The PDK used here is IHP SG13G2 with a modified .lib file: the timing, capacitance and power values were changed, while the .lef, .gds and wire RC files are unchanged. All results below are for the modified .lib, and differ from what the original PDK gives.

==> config.mk <==
export PLATFORM = ihp-sg13g2
export DESIGN_NAME = solver_arbiter
export DESIGN_NICKNAME = d
export VERILOG_FILES = /design/src/rtl/solver_pkg.sv /design/src/rtl/solver_arbiter_picker.sv /design/src/rtl/solver_arbiter.sv
export SDC_FILE = /design/constraint.sdc
export NUM_CORES = 1
export LEC_CHECK = 0
export BUFFER_PORTS_ARGS = -buffer_cell sg13g2_buf_4
export CORE_AREA = 25 25 188 191
export CTS_BUF_LIST = sg13g2_buf_8
export DETAILED_ROUTE_END_ITERATION = 8
export DIE_AREA = 0 0 213 216
export LIB_FILES = /design/modified/sg13g2_stdcell_typ_1p20V_25C.lib
export PLACE_DENSITY = 0.76
export REMOVE_ABC_BUFFERS = 1
export SYNTH_ARGS = -nofsm -noshare
export SYNTH_HDL_FRONTEND = slang
export SYNTH_SLANG_ARGS = --single-unit
==> constraint.sdc <==
create_clock -name clk -period 2.4 [get_ports clk]
set_clock_uncertainty 0.05 [all_clocks]
set_input_delay 0.36 -clock clk [delete_from_list [all_inputs] [get_ports clk]]
set_output_delay 0.36 -clock clk [all_outputs]
set_load 0.05 [all_outputs]
==> src/rtl/solver_pkg.sv <==
// Shared types for the solver arbiter: FSM states, operand widths and the
// response bundle handed back to requesters.
package solver_pkg;

  localparam int X_W      = 8;
  localparam int COEF_W   = 16;
  localparam int MAX_ID_W = 3;

  typedef enum logic [1:0] {
    ST_IDLE    = 2'd0,
    ST_BUSY    = 2'd1,
    ST_RESP    = 2'd2,
    ST_RELEASE = 2'd3
  } state_e;

  // id is sized for the largest supported requester count (8)
  typedef struct packed {
    logic [MAX_ID_W-1:0] id;
    logic [COEF_W-1:0]   result;
    logic                zero;
    logic                overflow;
    logic                timeout;
  } rsp_t;

endpackage

==> src/rtl/solver_arbiter_picker.sv <==
// rr_picker: combinational round-robin selector, first set request at or
// after ptr (wrapping), returned both one-hot and as an index.
module rr_picker #(
  parameter int N_REQ = 4,
  parameter int ID_W  = $clog2(N_REQ)
) (
  input  logic [N_REQ-1:0] req,
  input  logic [ID_W-1:0]  ptr,
  output logic             valid,
  output logic [N_REQ-1:0] grant,
  output logic [ID_W-1:0]  idx
);

  logic [2*N_REQ-1:0] doubled;
  logic [N_REQ-1:0]   rotated;
  logic [ID_W-1:0]    off;
  logic [ID_W:0]      sum;

  // Rotate the request vector so ptr sits at bit 0, then take the lowest set bit.
  always_comb begin
    doubled = {req, req};
    rotated = N_REQ'(doubled >> ptr);
    valid   = |req;
    off     = '0;
    for (int k = N_REQ - 1; k >= 0; k--) begin
      if (rotated[k]) off = ID_W'(k);
    end
    sum = {1'b0, ptr} + {1'b0, off};
    if (sum >= (ID_W + 1)'(N_REQ)) sum = sum - (ID_W + 1)'(N_REQ);
    idx   = sum[ID_W-1:0];
    grant = '0;
    if (valid) grant[idx] = 1'b1;
  end

endmodule

==> src/rtl/solver_arbiter.sv <==
// solver_arbiter: round-robin sharing of one expression_solver among N_REQ
// requesters. Optional BUSY watchdog enabled by macro SOLVER_TIMEOUT_EN.
module solver_arbiter
  import solver_pkg::*;
#(
  parameter int N_REQ          = 4,
  parameter int ID_W           = $clog2(N_REQ),
  parameter int TIMEOUT_CYCLES = 64
) (
  input  logic                    clk,
  input  logic                    rst,
  input  logic [N_REQ-1:0]        req,
  input  logic [N_REQ*X_W-1:0]    req_x,
  input  logic [N_REQ*COEF_W-1:0] req_a,
  input  logic [N_REQ*COEF_W-1:0] req_b,
  input  logic [N_REQ*COEF_W-1:0] req_c,
  output logic [N_REQ-1:0]        grant,
  output logic                    rsp_valid,
  output logic [ID_W-1:0]         rsp_id,
  output logic [COEF_W-1:0]       rsp_result,
  output logic                    rsp_zero,
  output logic                    rsp_overflow,
  output logic                    rsp_timeout,
  output logic                    slv_rst,
  output logic                    slv_start,
  output logic [X_W-1:0]          slv_x,
  output logic [COEF_W-1:0]       slv_a,
  output logic [COEF_W-1:0]       slv_b,
  output logic [COEF_W-1:0]       slv_c,
  input  logic [COEF_W-1:0]       slv_result,
  input  logic                    slv_zero,
  input  logic                    slv_overflow,
  input  logic                    slv_completed
);

  if (N_REQ < 2 || N_REQ > 8 || TIMEOUT_CYCLES < 1) begin : g_param_check
    $error("solver_arbiter: unsupported parameter values");
  end

  state_e          state;
  logic [ID_W-1:0] rr_ptr;
  logic [ID_W-1:0] gnt_id;
  rsp_t            rsp_q;
  logic            pick_valid;
  logic [N_REQ-1:0] pick_grant;
  logic [ID_W-1:0] pick_idx;
  logic            tmo_hit;

  rr_picker #(
    .N_REQ(N_REQ),
    .ID_W (ID_W)
  ) u_picker (
    .req  (req),
    .ptr  (rr_ptr),
    .valid(pick_valid),
    .grant(pick_grant),
    .idx  (pick_idx)
  );

`ifdef SOLVER_TIMEOUT_EN
  localparam int TMO_W = $clog2(TIMEOUT_CYCLES + 1);

  logic [TMO_W-1:0] tmo_cnt;

  // Counts BUSY cycles; saturates at the limit so a late completion still wins.
  assign tmo_hit = (tmo_cnt == TMO_W'(TIMEOUT_CYCLES));

  always_ff @(posedge clk) begin
    if (rst || state != ST_BUSY) tmo_cnt <= '0;
    else if (!tmo_hit)           tmo_cnt <= tmo_cnt + 1'b1;
  end
`else
  assign tmo_hit = 1'b0;
`endif

  always_ff @(posedge clk) begin
    if (rst) begin
      state  <= ST_IDLE;
      rr_ptr <= '0;
      gnt_id <= '0;
      grant  <= '0;
      slv_x  <= '0;
      slv_a  <= '0;
      slv_b  <= '0;
      slv_c  <= '0;
      rsp_q  <= '0;
    end else begin
      case (state)
        ST_IDLE: begin
          if (pick_valid) begin
            grant  <= pick_grant;
            gnt_id <= pick_idx;
            slv_x  <= req_x[pick_idx*X_W +: X_W];
            slv_a  <= req_a[pick_idx*COEF_W +: COEF_W];
            slv_b  <= req_b[pick_idx*COEF_W +: COEF_W];
            slv_c  <= req_c[pick_idx*COEF_W +: COEF_W];
            rr_ptr <= (pick_idx == ID_W'(N_REQ - 1)) ? '0 : pick_idx + 1'b1;
            state  <= ST_BUSY;
          end
        end
        ST_BUSY: begin
          // A real completion takes priority over a watchdog expiring on the same edge
          if (slv_completed) begin
            rsp_q.id       <= MAX_ID_W'(gnt_id);
            rsp_q.result   <= slv_result;
            rsp_q.zero     <= slv_zero;
            rsp_q.overflow <= slv_overflow;
            rsp_q.timeout  <= 1'b0;
            grant          <= '0;
            state          <= ST_RESP;
          end else if (tmo_hit) begin
            rsp_q.id       <= MAX_ID_W'(gnt_id);
            rsp_q.result   <= '0;
            rsp_q.zero     <= 1'b0;
            rsp_q.overflow <= 1'b0;
            rsp_q.timeout  <= 1'b1;
            grant          <= '0;
            state          <= ST_RESP;
          end
        end
        ST_RESP:    state <= ST_RELEASE;
        ST_RELEASE: if (!slv_completed) state <= ST_IDLE;
        default:    state <= ST_IDLE;
      endcase
    end
  end

  assign slv_start    = (state == ST_BUSY);
  assign rsp_valid    = (state == ST_RESP);
  assign rsp_id       = ID_W'(rsp_q.id);
  assign rsp_result   = rsp_q.result;
  assign rsp_zero     = rsp_q.zero;
  assign rsp_overflow = rsp_q.overflow;
  assign rsp_timeout  = rsp_q.timeout;
  assign slv_rst      = rst | (rsp_valid & rsp_q.timeout);

endmodule

==> ihp-sg13g2_excerpts/config.mk <==
# Some lines of ihp-sg13g2/config.mk
# The design's config.mk overrides what is set with ?=.
export DONT_USE_CELLS += \
sg13g2_lgcp_1 \
sg13g2_sighold \
sg13g2_slgcp_1 \
sg13g2_dfrbp_2
export IO_PLACER_V ?= Metal2
export IO_PLACER_H ?= Metal3
export CORE_MARGIN ?= 17.5
export PLACE_DENSITY ?= 0.65
export MIN_ROUTING_LAYER    ?= Metal2
export MAX_ROUTING_LAYER    ?= Metal5
==> ihp-sg13g2_excerpts/tech.lef <==
# Some lines of ihp-sg13g2/lef/sg13g2_tech.lef
LAYER Metal1
  TYPE ROUTING ;
  DIRECTION HORIZONTAL ;
  PITCH 0.42 ;
  WIDTH 0.16 ;
END Metal1
LAYER Metal2
  TYPE ROUTING ;
  DIRECTION VERTICAL ;
  PITCH 0.48 ;
  WIDTH 0.20 ;
END Metal2
LAYER Metal3
  TYPE ROUTING ;
  DIRECTION HORIZONTAL ;
  PITCH 0.42 ;
  WIDTH 0.20 ;
END Metal3
LAYER Metal4
  TYPE ROUTING ;
  DIRECTION VERTICAL ;
  PITCH 0.48 ;
  WIDTH 0.20 ;
END Metal4
LAYER Metal5
  TYPE ROUTING ;
  DIRECTION HORIZONTAL ;
  PITCH 0.42 ;
  WIDTH 0.20 ;
END Metal5
# Some lines of ihp-sg13g2/lef/sg13g2_stdcell.lef
SITE CoreSite
  CLASS CORE ;
  SIZE 0.48 BY 3.78 ;
END CoreSite
==> ihp-sg13g2_excerpts/setRC.tcl <==
# Some lines of ihp-sg13g2/setRC.tcl
# Resistance in kohm and capacitance in pF, per um of wire. Final timing uses extracted values instead.
set_layer_rc -layer Metal2 -resistance 2.53519E-03 -capacitance 1.69121E-04
set_layer_rc -layer Metal3 -resistance 1.54329E-03 -capacitance 1.82832E-04
set_layer_rc -layer Metal4 -resistance 6.31424E-04 -capacitance 1.66454E-04
set_layer_rc -layer Metal5 -resistance 6.84051E-04 -capacitance 8.57431E-05
set_wire_rc -signal -resistance 2.07259E-03 -capacitance 1.73072E-04
set_wire_rc -clock -resistance 2.48603E-03 -capacitance 1.44812E-04
==> ihp-sg13g2_excerpts/modified/cells.lib <==
/* modified .lib: these are not the original PDK's values */
/* Excerpt of the modified library that the flow read. It holds, for a selection of cell families,
   the type with the most total area after synthesis. Some cells of the worst setup path after
   synthesis are included. Delay tables are given for some arcs of that path, cut to the rows and
   columns near its slews and loads. Of an arc's conditions, only those that set its delay on the
   path are kept. Further tables are examples, with their first few index points only. Everything
   else is left out. */
/* /design/modified/sg13g2_stdcell_typ_1p20V_25C.lib (modified) */
library (sg13g2_stdcell_typ_1p20V_25C) {
  delay_model : table_lookup;
  capacitive_load_unit (1,pf);
  leakage_power_unit : "1pW";
  time_unit : "1ns";
  voltage_unit : "1V";
  nom_voltage : 1.2;
  power_lut_template (POWER_7x7ds1) {
    variable_1 : input_transition_time;
    variable_2 : total_output_net_capacitance;
  }
  lu_table_template (TIMING_DELAY_7x7ds1) {
    variable_1 : input_net_transition;
    variable_2 : total_output_net_capacitance;
  }
  power_lut_template (passive_POWER_7x1ds1) {
    variable_1 : input_transition_time;
  }
  cell (sg13g2_a21oi_2) {
    area : 14.5152;
    pin (Y) {
      direction : "output";
      function : "!((A1*A2)+B1)";
      timing () {
        related_pin : "A1";
        timing_sense : negative_unate;
        timing_type : combinational;
        cell_rise (TIMING_DELAY_7x7ds1) {
          index_1 ("0.0186, 0.0966, 0.174");
          index_2 ("0.001, 0.0468, 0.078, 0.1296");
          values ( \
            "0.0503733, 0.210654, 0.317422, 0.493884", \
            "0.0794115, 0.248854, 0.356165, 0.533041", \
            "0.0946827, 0.280865, 0.389526, 0.56671" \
          );
        }
      }
    }
    pin (A1) {
      direction : "input";
      capacitance : 0.00755695;
    }
    pin (A2) {
      direction : "input";
      capacitance : 0.00790436;
    }
    pin (B1) {
      direction : "input";
      capacitance : 0.00733214;
    }
  }
  cell (sg13g2_a221oi_1) {
    area : 14.5152;
    cell_leakage_power : 71.0352;
    pin (Y) {
      direction : "output";
      function : "!((A1*A2)+(B1*B2)+C1)";
      timing () {
        related_pin : "A2";
        timing_sense : negative_unate;
        timing_type : combinational;
        when : "(A1 * !B1 * !B2 * !C1)";
        cell_fall (TIMING_DELAY_7x7ds1) {
          index_1 ("0.0186, 0.0966, 0.174");
          index_2 ("0.001, 0.0234, 0.039");
          values ( \
            "0.0651391, 0.183272, 0.260596", \
            "0.104304, 0.22734, 0.304959", \
            "0.132247, 0.266768, 0.346663" \
          );
        }
      }
      timing () {
        related_pin : "B1";
        timing_sense : negative_unate;
        timing_type : combinational;
        when : "(A1 * !A2 * B2 * !C1)";
        cell_rise (TIMING_DELAY_7x7ds1) {
          index_1 ("0.0186, 0.0966");
          index_2 ("0.001, 0.0234");
          values ( \
            "0.112614, 0.349554", \
            "0.144084, 0.384621" \
          );
        }
      }
      internal_power () {
        related_pin : "C1";
        rise_power (POWER_7x7ds1) {
          index_1 ("0.0186, 0.0966, 0.174");
          index_2 ("0.001, 0.0234, 0.039");
          values ( \
            "0.00299732, 0.00324862, 0.00324946", \
            "0.00288208, 0.00305642, 0.00308423", \
            "0.00299033, 0.0030604, 0.00303637" \
          );
        }
      }
    }
    pin (A1) {
      direction : "input";
      capacitance : 0.00385652;
    }
    pin (A2) {
      direction : "input";
      capacitance : 0.00390321;
    }
    pin (B1) {
      direction : "input";
      capacitance : 0.00380189;
    }
    pin (B2) {
      direction : "input";
      capacitance : 0.00392677;
    }
    pin (C1) {
      direction : "input";
      capacitance : 0.00371267;
    }
  }
  cell (sg13g2_and2_1) {
    area : 9.072;
    cell_leakage_power : 77.0616;
    pin (X) {
      direction : "output";
      function : "(A*B)";
      timing () {
        related_pin : "A";
        timing_sense : positive_unate;
        timing_type : combinational;
        cell_rise (TIMING_DELAY_7x7ds1) {
          index_1 ("0.0186, 0.0966, 0.174");
          index_2 ("0.001, 0.0234");
          values ( \
            "0.0868497, 0.176957", \
            "0.129018, 0.220401", \
            "0.15669, 0.249155" \
          );
        }
      }
    }
    pin (A) {
      direction : "input";
      capacitance : 0.00277139;
    }
    pin (B) {
      direction : "input";
      capacitance : 0.00276437;
    }
  }
  cell (sg13g2_buf_1) {
    area : 7.2576;
    cell_leakage_power : 75.0156;
    pin (X) {
      direction : "output";
      function : "A";
    }
    pin (A) {
      direction : "input";
      capacitance : 0.00319138;
    }
  }
  cell (sg13g2_buf_8) {
    area : 23.5872;
    pin (X) {
      direction : "output";
      function : "A";
      timing () {
        related_pin : "A";
        timing_sense : positive_unate;
        timing_type : combinational;
        cell_rise (TIMING_DELAY_7x7ds1) {
          index_1 ("0.0186, 0.0966, 0.174, 0.3294, 0.6408");
          index_2 ("0.001, 0.1872");
          values ( \
            "0.0463724, 0.10683", \
            "0.0777532, 0.139187", \
            "0.0981691, 0.161232", \
            "0.127691, 0.194458", \
            "0.168394, 0.243093" \
          );
        }
        cell_fall (TIMING_DELAY_7x7ds1) {
          index_1 ("0.0186, 0.0966");
          index_2 ("0.001, 0.1872");
          values ( \
            "0.0523239, 0.106725", \
            "0.0831643, 0.138569" \
          );
        }
      }
    }
    pin (A) {
      direction : "input";
      capacitance : 0.0120777;
    }
  }
  cell (sg13g2_dfrbpq_1) {
    area : 48.9888;
    cell_leakage_power : 347.151;
    pin (Q) {
      direction : "output";
      function : "IQ";
      timing () {
        related_pin : "CLK";
        timing_sense : non_unate;
        timing_type : rising_edge;
        cell_rise (TIMING_DELAY_7x7ds1) {
          index_1 ("0.0186, 0.0966, 0.174");
          index_2 ("0.001, 0.0234");
          values ( \
            "0.17038, 0.241496", \
            "0.211332, 0.283075", \
            "0.239312, 0.310923" \
          );
        }
      }
    }
    pin (CLK) {
      direction : "input";
      capacitance : 0.00362828;
      internal_power () {
        rise_power (passive_POWER_7x1ds1) {
          index_1 ("0.0186, 0.0966, 0.174");
          values ( \
            "0.00850604, 0.00820859, 0.00822891" \
          );
        }
      }
    }
    pin (D) {
      direction : "input";
      capacitance : 0.0018597;
    }
    pin (RESET_B) {
      direction : "input";
      capacitance : 0.00666352;
    }
    ff (IQ,IQN) {
      clear : "RESET_B'";
      clocked_on : "CLK";
      next_state : "D";
    }
  }
  cell (sg13g2_inv_1) {
    area : 5.4432;
    cell_leakage_power : 25.2013;
    pin (Y) {
      direction : "output";
      function : "!(A)";
      timing () {
        related_pin : "A";
        timing_sense : negative_unate;
        timing_type : combinational;
        cell_rise (TIMING_DELAY_7x7ds1) {
          index_1 ("0.0186, 0.0966, 0.174");
          index_2 ("0.001, 0.0234, 0.039");
          values ( \
            "0.0156292, 0.0645216, 0.0973841", \
            "0.0302734, 0.096808, 0.13098", \
            "0.0375891, 0.122383, 0.16054" \
          );
        }
      }
    }
    pin (A) {
      direction : "input";
      capacitance : 0.00375636;
    }
  }
  cell (sg13g2_nand3_1) {
    area : 9.072;
    cell_leakage_power : 43.5924;
    pin (Y) {
      direction : "output";
      function : "!(A*B*C)";
      timing () {
        related_pin : "A";
        timing_sense : negative_unate;
        timing_type : combinational;
        cell_rise (TIMING_DELAY_7x7ds1) {
          index_1 ("0.0186, 0.0966, 0.174");
          index_2 ("0.001, 0.0234");
          values ( \
            "0.0338166, 0.117991", \
            "0.0650683, 0.174726", \
            "0.0805761, 0.21981" \
          );
        }
      }
      internal_power () {
        related_pin : "C";
        rise_power (POWER_7x7ds1) {
          index_1 ("0.0186, 0.0966");
          index_2 ("0.001, 0.0234");
          values ( \
            "0.00230509, 0.00231677", \
            "0.002097, 0.00221219" \
          );
        }
      }
    }
    pin (A) {
      direction : "input";
      capacitance : 0.00403168;
    }
    pin (B) {
      direction : "input";
      capacitance : 0.00421329;
    }
    pin (C) {
      direction : "input";
      capacitance : 0.00417084;
    }
  }
  cell (sg13g2_nor2b_1) {
    area : 9.072;
    cell_leakage_power : 78.1548;
    pin (Y) {
      direction : "output";
      function : "!(A+!B_N)";
      timing () {
        related_pin : "A";
        timing_sense : negative_unate;
        timing_type : combinational;
        cell_rise (TIMING_DELAY_7x7ds1) {
          index_1 ("0.0186, 0.0966");
          index_2 ("0.001, 0.0234, 0.039");
          values ( \
            "0.0332027, 0.158003, 0.242761", \
            "0.0547589, 0.191158, 0.276024" \
          );
        }
      }
    }
    pin (A) {
      direction : "input";
      capacitance : 0.0040344;
    }
    pin (B_N) {
      direction : "input";
      capacitance : 0.00312698;
    }
  }
  cell (sg13g2_o21ai_1) {
    area : 9.072;
    cell_leakage_power : 44.324;
    pin (Y) {
      direction : "output";
      function : "!((A1+A2)*B1)";
      timing () {
        related_pin : "A1";
        timing_sense : negative_unate;
        timing_type : combinational;
        cell_rise (TIMING_DELAY_7x7ds1) {
          index_1 ("0.0186, 0.0966, 0.174");
          index_2 ("0.001, 0.0234");
          values ( \
            "0.0922413, 0.308605", \
            "0.131581, 0.353324", \
            "0.15716, 0.391596" \
          );
        }
      }
    }
    pin (A1) {
      direction : "input";
      capacitance : 0.00468645;
    }
    pin (A2) {
      direction : "input";
      capacitance : 0.00464343;
    }
    pin (B1) {
      direction : "input";
      capacitance : 0.00446139;
    }
  }
  cell (sg13g2_or4_1) {
    area : 14.5152;
    cell_leakage_power : 50.8847;
    pin (X) {
      direction : "output";
      function : "(A+B+C+D)";
      timing () {
        related_pin : "C";
        timing_sense : positive_unate;
        timing_type : combinational;
        cell_fall (TIMING_DELAY_7x7ds1) {
          index_1 ("0.0186, 0.0966");
          index_2 ("0.001, 0.0234");
          values ( \
            "0.141302, 0.214945", \
            "0.163085, 0.237272" \
          );
        }
      }
    }
    pin (A) {
      direction : "input";
      capacitance : 0.00256197;
    }
    pin (B) {
      direction : "input";
      capacitance : 0.00247218;
    }
    pin (C) {
      direction : "input";
      capacitance : 0.00243975;
    }
    pin (D) {
      direction : "input";
      capacitance : 0.00235847;
    }
  }
  cell (sg13g2_tiehi) {
    area : 7.2576;
    cell_leakage_power : 36.001;
    pin (L_HI) {
      direction : "output";
      function : "1";
    }
  }
  cell (sg13g2_xor2_1) {
    area : 14.5152;
    cell_leakage_power : 72.0786;
    pin (X) {
      direction : "output";
      function : "(A^B)";
      timing () {
        related_pin : "A";
        timing_sense : non_unate;
        timing_type : combinational;
        cell_rise (TIMING_DELAY_7x7ds1) {
          index_1 ("0.0186, 0.0966, 0.174");
          index_2 ("0.001, 0.0234");
          values ( \
            "0.0599007, 0.19448", \
            "0.0890864, 0.228242", \
            "0.106947, 0.256663" \
          );
        }
      }
    }
    pin (A) {
      direction : "input";
      capacitance : 0.00712413;
    }
    pin (B) {
      direction : "input";
      capacitance : 0.00636816;
    }
  }
}
Results with the modified .lib:
* Use of the excerpt's cells after synthesis *
instances and area
  cell              number  total area (um2)
  dfrbpq_1          86      4213.0
  a221oi_1          113     1640.2
  nand3_1           118     1070.5
  buf_1             47      341.1
  inv_1             59      321.1
  buf_8             13      306.6
  nor2b_1           11      99.8
  o21ai_1           11      99.8
  or4_1             2       29.0
  and2_1            3       27.2
  a21oi_2           1       14.5
  xor2_1            1       14.5
  tiehi             1       7.3
  other types (18)  319     3552.3
  all cells         785     11737.0

* Cell delays on the worst setup path before layout *
OpenSTA, ideal clock, no wires.

start of the path
  path kind = in2reg
  input arrival = 0.3600 ns

arcs
  cell      arc    edge in and out  slew at the input (ns)  fanout  load capacitance (pF)  cell delay (ns)
  buf_8     A->X   fall->fall       0.0000                  6       0.0362                 0.0552
  buf_8     A->X   fall->fall       0.0236                  10      0.0418                 0.0662
  or4_1     C->X   fall->fall       0.0259                  1       0.0076                 0.1652
  a21oi_2   A1->Y  fall->rise       0.0483                  4       0.0491                 0.2332
  buf_8     A->X   rise->rise       0.2686                  10      0.0551                 0.1351
  buf_8     A->X   rise->rise       0.0419                  10      0.0397                 0.0684
  a221oi_1  A2->Y  rise->fall       0.0282                  1       0.0038                 0.0849
  a221oi_1  B1->Y  fall->rise       0.0826                  1       0.0018                 0.1475

end of the path
  data arrival time = 1.3156 ns
  data required time = 2.1909 ns
  setup slack = 0.8753 ns

Results with the modified .lib:
==> out/qor.yml <==
ctsHoldBuffers: 0
ios: 333
clk_latency_ns: 0.22
gp_congestion: 0.621
initial_core_util_pct: 44.5
drive_gt1_share_pct: 30.0
seq_area_frac_synth_pct: 35.9
grt_usage_pct: 11.5
hold_ws_ns: 0.270
crit_family: "compound AO/OA/AOI/OAI gates"
overflow: 0
syn_area_per_cell_um2: 15.0
finalSetupTns_ns: 0
cp-start-kind: "flip-flop"
cp_num_buf_inv: 3
final_max_slew_viol_count: 0
fanout_violations: 1
power.density_mw_per_mm2: 227
area_growth_pct: 48.8
worstPathRequired_ns: 2.41
critPathSlowestCell: "dfrbpq_1"
taps: 0
final_area_mm2: 0.0175
coreArea_mm2: 0.0264
cts.sinks: 86
htree_levels: 4
synth.distinct_cells: 31
cpPeakStageDelay_ns: 0.31
startpoint: "rr_ptr[0]"
clockBufferDepth: 2
crit_path_cell_trace: "buf_1 -> a21o_1 -> buf_2 -> buf_1 -> a21o_1 -> nand3_1 -> a221oi_1 -> a221oi_1"
initialDrtViolationCount: 444
dieArea_mm2: 0.0460
vdd_drop_max_v: 0.00775
remaining_drc_errors: 0
synth_flop_cell: "dfrbpq_1"
status: "finished, violations left"
mostFrequentLayoutCells: "buf_4, nand3_1, buf_1"
synth_top_area_cell: "dfrbpq_1"
ff2ff_path_depth: 8
r2r-start: "rr_ptr[0]"
antenna_found_initial: 0
synthTopCellsByArea: "dfrbpq_1, a221oi_1, nand3_1"
slew_headroom_pct: 81.0
path_depth: 8
ys_ff_latch: 86
grt_start_max_net_pins: 17
drt_first_pass_iters: 5
cts-resized-gates: 0
via_per_inst: 6.07
grt_pass1_wl_um: 59900
max_cap_viol_count: 0
syn_area_mm2: 0.0117
clk_pin_slew_ns: 0.03
die_h_um: 216
worstMarginPinSlew_ns: 0.478
period_share_pct: 82.2
cts_buffers: 17
cp-endpoint: "slv_x[3]"
cp_max_fo: 8
p_total_w: 0.00397
placed_area_mm2: 0.0170
hold_class: "in -> reg"
violations: "fanout limit"
nNetsFinal: 1511
yosys_warnings: 1
p_leak_nw: 424
end_kind: "flip-flop"
syn_inst: 785
path_class: "reg -> reg"
drtAntennaViolNets: 0
timing.rr.end: "slv_x[3]"
hold_viol: 0
io_buffer_count: 331
synth_top_area_share_pct: 35.9
dp_hpwl_um: 35100
postCtsSetupRepairBufs: 0
wl_per_cell_um: 32.1
die_x_um: 213
setup_viol: 0
ff2ff_setup_slack_ns: 0.43
setup_ws_ns: 0.426
fmax_mhz: 507
pre_cts_ws_ns: 0.379
arrival_ns: 1.99
routed_wl_um: 40800
grt_pass1_vias: 8213
rsz0062_at_grt: "false"
cts-root-buf: "buf_8"
core.rowCount: 43
cts_tree: "done"
vias: 7703
final_common_cell: "buf_4"
min_period_ns: 1.97
num_antenna_cells: 0
==> metrics by stage <==
stage | utilization [%] | std cells
3_5_place_dp | 64.5 | 1243
4_1_cts | 66.3 | 1270
3_3_place_gp | 64.5 | 1243
2_1_floorplan | - | 769
5_1_grt | 66.3 | 1270
6_report | 66.3 | 1270
==> logic make-up (layout without fill, tap and decap cells) <==
kind of cell	after synthesis	after routing	synth area share (%)
buffers and inverters	160	560	13.3
other	2	87	0.124
and+or+nand+nor	264	264	21.6
AOI/OAI and AO/OA	272	272	28.9
xor gates and xnor gates	1	1	0.124
DFF	86	86	35.9
==> sequential cells by signal, summed over array words and instances, names as in the netlist <==
register,cells
rsp_result,16
state,2
slv_c,16
slv_a,16
slv_x,8
rsp_id,2
rsp_overflow,1
slv_b,16
grant,4
rr_ptr,2
rsp_zero,1
gnt_id,2
==> synth_stat cells (9+ instances only) <==
cell	n
inv_1	59
dfrbpq_1	86
a21o_1	57
nor2_1	9
o21ai_1	11
a21oi_1	33
buf_8	13
nand3_1	118
a221oi_1	113
buf_2	28
nand3b_1	57
a22oi_1	57
nor2b_1	11
nand2_1	49
buf_1	47
==> per-layer routing <==
metal	vias to the layer above	wire length, um	track usage [%]	share of wire, %
Metal5	-	6	0	0.015
Metal1	3909	-	-	-
Metal4	2	1290	0.252	3.2
Metal2	3571	20000	26.8	49
Metal3	221	19500	19.7	48
==> power breakdown <==
group	switching (W)	total (W)	internal [W]
registers	0.0000761	0.00172	0.00165
logic	0.000881	0.00135	0.000468
clock network	0.000495	0.000902	0.000407
total	0.00145	0.00397	0.00252
==> worst min-delay path by stage <==
stage	slack, ns	cells after the start	to	start
finish	0.27	2	grant[3]	rst
floorplan	0.26	2	gnt_id[1]	gnt_id[1]
global route	0.26	2	grant[3]	rst
detailed placement	0.29	2	slv_b[11]	slv_b[11]
CTS	0.26	2	grant[3]	rst
global placement	0.28	2	slv_x[1]	slv_x[1]
==> layout make-up <==
class | count | area, um^2
fillers | 1383 | 8900
multi-input cells | 537 | 5950
repair buffers | 474 | 5910
flip-flops and latches | 86 | 4210
tie cells | 87 | 631
clock buffers | 17 | 401
inverters | 59 | 321
clock inverters | 10 | 54.4
Power figures use the tool's default switching activity.
